### config.mk
export PLATFORM = ihp-sg13g2
export DESIGN_NAME = fetch_operand_a
export DESIGN_NICKNAME = d
export VERILOG_FILES = /design/src/rtl/fetch_operand_a.sv
export SDC_FILE = /design/constraint.sdc
export NUM_CORES = 1
export LEC_CHECK = 0
export BUFFER_PORTS_ARGS = -buffer_cell sg13g2_buf_2
export CAP_MARGIN = 20
export CORE_MARGIN = 20
export CORE_UTILIZATION = 51
export CTS_CLUSTER_DIAMETER = 60
export DETAILED_ROUTE_END_ITERATION = 12
export PLACE_DENSITY = 0.92
export SYNTH_ARGS = -nofsm -noshare
export SYNTH_HDL_FRONTEND = slang
export SYNTH_SLANG_ARGS = --single-unit
### constraint.sdc
create_clock -name clk -period 1.47 [get_ports clk]
set_input_delay 0.294 -clock clk [delete_from_list [all_inputs] [get_ports clk]]
set_output_delay 0.294 -clock clk [all_outputs]
set_load 0.02 [all_outputs]
### src/rtl/fetch_operand_a.sv
// Fetch-operand-A stage: decodes the opcode, issues the mem[A] read and hands instruction, PC and operand A to FOB.
// Optional writeback bypass of operand A is enabled with the macro FOA_BYPASS_EN.
module fetch_operand_a #(
    parameter int ADDR_WIDTH  = 10,
    parameter int DATA_WIDTH  = 32,
    parameter int INSTR_WIDTH = 24
) (
    input  logic                   clk,
    input  logic                   rst,
    input  logic [INSTR_WIDTH-1:0] instruction_in,
    input  logic [ADDR_WIDTH-1:0]  program_counter_in,
    input  logic                   instruction_valid_in_from_FI_to_FOA,
    input  logic                   stall,
    input  logic                   flush,
    output logic [ADDR_WIDTH-1:0]  data_mem_read_addr_a,
    output logic                   data_mem_read_en_a,
    input  logic [DATA_WIDTH-1:0]  data_mem_read_data_a,
    input  logic                   wb_write_en,
    input  logic [ADDR_WIDTH-1:0]  wb_write_addr,
    input  logic [DATA_WIDTH-1:0]  wb_write_data,
    output logic [INSTR_WIDTH-1:0] instruction_out,
    output logic [ADDR_WIDTH-1:0]  program_counter_out,
    output logic [DATA_WIDTH-1:0]  operand_a_out,
    output logic                   instruction_valid_out_from_FOA_to_FOB
);

    localparam logic [3:0] OP_CP  = 4'b1010;
    localparam logic [3:0] OP_CPI = 4'b1011;

    logic [3:0]            opcode;
    logic                  needs_a;
    logic                  accept;
    logic                  needs_a_q;
    logic                  hold_flag;
    logic [DATA_WIDTH-1:0] hold_reg;
    logic                  byp_flag;
    logic [DATA_WIDTH-1:0] byp_reg;

    assign opcode               = instruction_in[INSTR_WIDTH-1 -: 4];
    assign needs_a              = (opcode != OP_CP) && (opcode != OP_CPI);
    assign accept               = instruction_valid_in_from_FI_to_FOA & ~stall & ~flush;
    assign data_mem_read_addr_a = instruction_in[2*ADDR_WIDTH-1:ADDR_WIDTH];
    assign data_mem_read_en_a   = accept & needs_a;

    always_ff @(posedge clk or negedge rst) begin
        if (!rst) begin
            instruction_out                       <= '0;
            program_counter_out                   <= '0;
            instruction_valid_out_from_FOA_to_FOB <= 1'b0;
            needs_a_q                             <= 1'b0;
        end else if (flush) begin
            instruction_valid_out_from_FOA_to_FOB <= 1'b0;
        end else if (!stall) begin
            if (instruction_valid_in_from_FI_to_FOA) begin
                instruction_out                       <= instruction_in;
                program_counter_out                   <= program_counter_in;
                instruction_valid_out_from_FOA_to_FOB <= 1'b1;
                needs_a_q                             <= needs_a;
            end else begin
                instruction_valid_out_from_FOA_to_FOB <= 1'b0;
            end
        end
    end

    // Memory data is only valid the cycle after the read, so capture it on the first stalled edge.
    always_ff @(posedge clk or negedge rst) begin
        if (!rst) begin
            hold_reg  <= '0;
            hold_flag <= 1'b0;
        end else if (flush) begin
            hold_flag <= 1'b0;
        end else if (stall) begin
            if (instruction_valid_out_from_FOA_to_FOB && !hold_flag) begin
                hold_reg  <= operand_a_out;
                hold_flag <= 1'b1;
            end
        end else begin
            hold_flag <= 1'b0;
        end
    end

`ifdef FOA_BYPASS_EN
    logic [ADDR_WIDTH-1:0] out_a_addr;
    assign out_a_addr = instruction_out[2*ADDR_WIDTH-1:ADDR_WIDTH];

    // Accept-time match covers the memory returning the pre-write value.
    always_ff @(posedge clk or negedge rst) begin
        if (!rst) begin
            byp_reg  <= '0;
            byp_flag <= 1'b0;
        end else if (flush) begin
            byp_flag <= 1'b0;
        end else if (accept) begin
            if (wb_write_en && (wb_write_addr == data_mem_read_addr_a)) begin
                byp_reg  <= wb_write_data;
                byp_flag <= 1'b1;
            end else begin
                byp_flag <= 1'b0;
            end
        end else if (instruction_valid_out_from_FOA_to_FOB && wb_write_en &&
                     (wb_write_addr == out_a_addr)) begin
            byp_reg  <= wb_write_data;
            byp_flag <= 1'b1;
        end
    end
`else
    logic unused_wb;
    assign unused_wb = ^{wb_write_en, wb_write_addr, wb_write_data};
    assign byp_flag  = 1'b0;
    assign byp_reg   = '0;
`endif

    always_comb begin
        operand_a_out = data_mem_read_data_a;
        if (!needs_a_q) begin
            operand_a_out = '0;
        end else if (byp_flag) begin
            operand_a_out = byp_reg;
        end else if (hold_flag) begin
            operand_a_out = hold_reg;
        end
    end

endmodule

==> impl_results.md, run 1 <==
* Outcome: complete, but fails checks
* Violated checks: fanout limit
* Ys Warns at 1
* DIE HEIGHT at ~150 um
* DPL Wire Length at roughly 11 mm
* CTS Buf Count at 17
* Pin count of the biggest net entering global routing at 17
* Crit-path max cell delay at between 200 and 300 ps
* Initial Util at 0.531
* First drt pass iteration count at 4
* RSZ-0062 raised after global routing: no
* WL/cell at 28.1 um
* Top delay family on crit path: buffers and inverters
* Worst vdd ir at 7.81 mV
* Crit end category: output port
* CTS root buffer: buf_4
* Setup crit start: hold_flag
* Final instance area at 8030 um^2
* Row count at 28
* Worst hold path class: in2reg
* Cell Area, Synth at 6150 um^2
* Clock Sinks at 69
* Worst-Skew Late Latency at 330 ps
* Final Max Tran Viols at 0
* Total of max-cap violations at 0
* #FFs+latches synth at 69
* Syn_area_per_cell at 22.6 um^2
* Share of post-route cells with drive strength above 1 at 0.403
* Max-fanout violation count at 1
* Final wirelength at 12.9 mm
* Final setup viols at 0
* IO Port Bufs at roughly 150
* RD Place Congestion at 0.618
* Post-Synthesis Cells at 272
* First-pass GRT wire length at slightly below 20 mm
* Yosys top cell area share at 0.550
* PwrDens at 693 nW/um^2
* Worst Clk Skew at 7.33 ps
* Via count at 2407
* Register area share after synthesis at 0.550
* Hold path start: flush
* Vias in the first global route at around 2700
* Least-Margin Pin Slew at 243 ps
* Slew Limit Headroom at 0.903
* CP cell instances: buf_2, mux2_1, and2_1, buf_2
* Clock Pin Slew Worst Setup and Hold Paths at 30 ps
* Post-synthesis mux area share at 0.293
* Top cell by count, worst path: buf_2
* Critical path type: reg2out
* Filler instances at 514
* Area leader, netlist: dfrbpq_1
* DRT antenna net count at 0
* 1st-iter DRT viols at 66
* Synth area leaders: dfrbpq_1 (55%), mux2_1 (29%), and2_1 (9.6%), buf_1 (2.0%), buf_8 (1.2%)
* CTS tree: done
* Ant. Diodes at 0
* Post-synthesis cell type count at 16
* H-tree depth at 4
* Tcrit/Tclk final at 0.949
* Die area at 22400 um^2
* Tmin final at 1390 ps
* Setup WS pre-CTS at 137 ps
* Area growth syn-to-layout at 30.6%
* CP Launch Type: flop
* Post-DR vias/cell at 5.24
* Tot GR Track Use at 0.0793
* Footprint of the multi-input gates at around 2500 um^2
* Crit-path slowest cell: dfrbpq_2
* Cell Area, Placed at 7540 um^2
* Crit Path Max Fanout at 8
* Critical R2R Launch: instruction_valid_out_from_FOA_to_FOB
* Final Net Count at 564
* Post-CTS Hold Buffers at 0
* Setup WS post-layout at around 76 ps
* Compound-Gate Fraction of Synth Area at 0.00295
* Final Hold Viols at 0
* Fmax achieved at between 0.7 and 0.8 GHz
* LEAKAGE at 290 nW
* Initial antenna violation count at 0
* I/O pin count at 192
* Post-synthesis simple-gate area fraction at 0.107
* Critical path buffer and inverter count at 2
* CP required at 1180 ps
* FF+latch area at roughly 3400 um^2
* GR Overflow Total at 0
* Residual DRC at 0
* Post-Syn Nets at 386
* Core Region at 11600 um^2
* Die X at 150 um
* Critical Path AT at 1100 ps
* # Taps at 0
* Clock Path Buffers at 2
* Setup TNS Final at 0 ps
* XOR/XNOR share of the synthesized area at 0
* Max reg flops at 32
* Largest family of logic cells by synthesized area: multiplexers
## cell usage after synthesis
| library cell | number |
|---|---|
| nor3_1 | 1 |
| nand2b_1 | 1 |
| mux2_1 | 97 |
| dfrbpq_1 | 69 |
| mux2_2 | 2 |
| nand2b_2 | 1 |
| buf_1 | 17 |
| inv_1 | 3 |
| nor3_2 | 1 |
| buf_2 | 7 |
| nand3b_1 | 1 |
| a21oi_1 | 2 |
| buf_4 | 1 |
| nand2_1 | 1 |
| buf_8 | 3 |
| and2_1 | 65 |
## repair_timing
item / CTS / global route
cloned: 0 / 0
gates resized for setup: 8 / 2
setup endpoints to repair: 30 / 12
setup buffers: 0 / 0
## where the power goes
part           total (mW)  switching [mW]  internal, mW
combinational       0.970           0.444         0.525
clock                1.36           0.516         0.841
sequential           3.23           0.144          3.09
## layout make-up
type	count	area share
clock buffers	17	0.0488
flip-flops and latches	69	0.421
clock inverters	11	0.00746
inverters	3	0.00203
repair buffers	187	0.212
multi-input cells	172	0.309
## layer usage
| metal | wire length [um] | track usage |
|---|---|---|
| Metal5 | 0 | 0 |
| Metal4 | 50 | 0 |
| Metal3 | 6260 | 0.135 |
| Metal2 | 6590 | 0.188 |
## final timing paths
path | cells past startpoint | slack, ps | endpoint
worst max-delay path | 4 | 80 | operand_a_out[29]
worst min-delay path | 2 | 90 | instruction_valid_out_from_FOA_to_FOB
worst max register to register | 4 | 360 | hold_reg[31]
worst min register to register | 1 | 320 | instruction_out[20]
max in group asynchronous | 3 | 890 | hold_reg[11]
min in group asynchronous | 1 | 200 | instruction_out[4]
## cells by family (layout without fill, tap and decap cells)
| logic type | Yosys count | in the layout |
|---|---|---|
| AOI/OAI and AO/OA | 2 | 2 |
| buffers and inverters | 31 | 218 |
| DFF | 69 | 69 |
| muxes | 99 | 99 |
| and+or+nand+nor | 71 | 71 |
## layout by cell type, fill, tap and decap left out, types with 2 or more instances in the layout
master | netlist | layout
buf_2 | 7 | 158
mux2_1 | 97 | 97
dfrbpq_1 | 69 | 68
and2_1 | 65 | 65
buf_1 | 17 | 24
buf_8 | 3 | 18
inv_1 | 3 | 14
buf_4 | 1 | 4
mux2_2 | 2 | 2
a21oi_1 | 2 | 2
## per-stage QoR
step	std cells	util	power (mW)	hold slack, ps
5_1_grt	459	0.693	5.77	66.1
2_1_floorplan	272	-	3.79	299
4_1_cts	459	0.693	5.60	76.5
6_report	459	0.693	5.56	89.3
3_3_place_gp	431	0.651	4.19	308
3_5_place_dp	431	0.651	4.23	311
Note: power is estimated with default switching activity, not from simulation.
==> inputs of run 2 (changes only) <==
--- a/config.mk
+++ b/config.mk
@@ -12,6 +12,7 @@
 export CTS_CLUSTER_DIAMETER = 60
 export DETAILED_ROUTE_END_ITERATION = 12
 export PLACE_DENSITY = 0.92
+export RECOVER_POWER = 50
 export SYNTH_ARGS = -nofsm -noshare
 export SYNTH_HDL_FRONTEND = slang
 export SYNTH_SLANG_ARGS = --single-unit
==> constraint.sdc (replaced) <==
create_clock -name clk -period 1.47 [get_ports clk]
set_input_delay 0.294 -clock clk [delete_from_list [all_inputs] [get_ports clk]]
set_output_delay 0.294 -clock clk [all_outputs]
set_load 0.1 [all_outputs]
==> run 2 against run 1 <==
The run still ends with fanout limit unresolved. Critical endpoint is now operand_a_out[2]. Utilization up 5.8 points. Largest power group unchanged. Sequential power about the same. Sequential cell count unchanged.
==> impl_results.md, run 2 (synthesized netlist as in run 1, its figures left out) <==
* Outcome: complete, but fails checks (unchanged)
* Violated checks: fanout limit (unchanged)
* Combinational fraction of design power at 0.305 (was 0.174)
* Area growth syn-to-layout at 41.5% (was 30.6%)
* WL Metal4 at 89 um (was 50 um)
* Post-DR vias/cell at 5.32 (was 5.24)
* Worst-Skew Late Latency at 330 ps (about the same)
* Final wirelength at 13.5 mm (was 12.9 mm)
* WL/cell at 29.3 um (was 28.1 um)
* Residual DRC at 0 (unchanged)
* RSZ-0062 raised after global routing: yes (was no)
* Filler instances at 480 (was 514)
* DRT antenna net count at 0 (unchanged)
* Worst Clk Skew at 2.26 ps (was 7.33 ps)
* Vias in the first global route at 2802 (was 2736)
* First-pass GRT wire length at 20.3 mm (was 19.2 mm)
* Share of post-route cells with drive strength above 1 at 0.388 (was 0.403)
* Tmin final at 1410 ps (was 1390 ps)
* Final Hold Viols at 0 (unchanged)
* Pin count of the biggest net entering global routing at 17 (unchanged)
* Row count at 28 (unchanged)
* DPL Wire Length at 11.2 mm (was 10.7 mm)
* Crit end category: output port (unchanged)
* Tot GR Track Use at 0.0845 (was 0.0793)
* Sw Ratio at 0.297 (was 0.199)
* Core Region at 11600 um^2 (unchanged)
* Internal power at 4.63 mW (was 4.45 mW)
* Least-Margin Pin Slew at 280 ps (was 243 ps)
* Clk pwr share at 0.204 (was 0.244)
* Critical path type: reg2out (unchanged)
* Worst hold path class: in2reg (unchanged)
* Final Max Tran Viols at 0 (unchanged)
* Most common cell after layout, fill and taps aside: buf_2 (unchanged)
* Crit Path Max Fanout at 7 (was 8)
* CTS root buffer: buf_4 (unchanged)
* FF+latch area at 3380 um^2 (about the same)
* Die X at 150 um (unchanged)
* 1st-iter DRT viols at 127 (was 66)
* RD Place Congestion at 0.622 (was 0.618)
* Clock Path Buffers at 2 (unchanged)
* Slew Limit Headroom at 0.888 (was 0.903)
* CP Launch Type: flop (unchanged)
* Via count at 2453 (was 2407)
* Seq pwr share at 0.491 (was 0.581)
* CTS tree: done (unchanged)
* I/O pin count at 192 (unchanged)
* Critical Path AT at 1110 ps (was 1100 ps)
* IO Port Bufs at 148 (unchanged)
* Ant. Diodes at 0 (unchanged)
* Setup WS post-layout at 62.0 ps (was 75.6 ps)
* Initial Util at 0.531 (unchanged)
* GR Overflow Total at 0 (unchanged)
* # Taps at 0 (unchanged)
* Setup TNS Final at 0 ps (unchanged)
* LEAKAGE at 267 nW (was 290 nW)
* Psw at 1.96 mW (was 1.11 mW)
* Tcrit/Tclk final at 0.958 (was 0.949)
* CP required at 1180 ps (about the same)
* Clock Sinks at 69 (unchanged)
* Die area at 22400 um^2 (unchanged)
* Clock Pin Slew Worst Setup and Hold Paths at 30 ps (about the same)
* Max reg flops at 32 (unchanged)
* Worst vdd ir at 5.73 mV (was 7.81 mV)
* PwrDens at 758 nW/um^2 (was 693 nW/um^2)
* Initial antenna violation count at 0 (unchanged)
* Footprint of the multi-input gates at 2480 um^2 (unchanged)
* H-tree depth at 4 (unchanged)
* Max-fanout violation count at 1 (unchanged)
* Total of max-cap violations at 0 (unchanged)
* Setup WS pre-CTS at 80.8 ps (was 137 ps)
* Commonest non-fill, non-tap cells in the layout: buf_2 (118), mux2_1 (97), dfrbpq_1 (67) (was buf_2 (158), mux2_1 (97), dfrbpq_1 (68))
* CTS Buf Count at 17 (unchanged)
* Final Net Count at 566 (was 564)
* First drt pass iteration count at 4 (unchanged)
* Fmax achieved at 0.710 GHz (was 0.717 GHz)
* Final setup viols at 0 (unchanged)
* Metal3 Wirelength at 6.53 mm (was 6.26 mm)
* Metal2 Wirelength at 6.89 mm (was 6.59 mm)
* DIE HEIGHT at 150 um (unchanged)
==> run 2: final timing paths <==
kind / startpoint / endpoint / slack (ps) / cells past startpoint
setup / recovery: hold_flag / operand_a_out[2] / 60 / 4
hold / removal: flush / instruction_valid_out_from_FOA_to_FOB / 90 / 2
setup reg to reg: hold_flag / hold_reg[12] / 320 / 4
hold reg to reg: instruction_valid_out_from_FOA_to_FOB / instruction_valid_out_from_FOA_to_FOB / 310 / 2
max in group asynchronous: rst / hold_reg[9] / 690 / 3
min in group asynchronous: rst / instruction_out[8] / 250 / 1
==> run 2: final cells by class <==
cell class,count,area share
Multi-Input combinational cell,172,0.285
Inverter,3,0.00188
Timing Repair Buffer,189,0.272
Clock buffer,17,0.0451
Sequential cell,69,0.389
Clock inverter,11,0.00688
==> run 2: stage by stage <==
stage          hold WS, ps  instances  instance area [um^2]  power, mW  utilization
6_report              90.6        461                  8700       6.60        0.751
5_1_grt               66.7        461                  8700       6.81        0.751
4_1_cts               76.5        458                  8650       6.64        0.747
3_5_place_dp           307        430                  8110       5.25        0.700
3_3_place_gp           305        430                  8110       5.20        0.700
2_1_floorplan          299        272                  6150       4.60            -
==> run 2: what timing repair did <==
action / in CTS / in global routing
setup endpoints to repair: 30 / 30
endpoints found under the hold margin: 0 / 0
pin swaps: 0 / 0
resized for setup: 19 / 5
hold buffers: 0 / 0
setup buffers: 0 / 3
==> run 2: metal layers <==
layer   vias up  global-route usage  part of all wire
Metal2     1096               0.205              0.51
Metal3       16               0.140              0.48
Metal5        -                   0                 0
Metal1     1341                   -                 -
Metal4        0            0.000628            0.0066
==> run 2: power by group through the flow <==
stage          clock, mW  sequential, mW  combinational, mW
2_1_floorplan          0            3.81              0.793
3_3_place_gp           0            3.24               1.96
3_5_place_dp           0            3.26               1.99
4_1_cts             1.37            3.24               2.03
5_1_grt             1.44            3.27               2.09
6_report            1.34            3.24               2.01
==> run 2: worst max-delay path, stage by stage (launching register included) <==
cell,delay [ps]
dfrbpq_2,240
buf_4,150
mux2_1,180
and2_1,80
buf_4,130
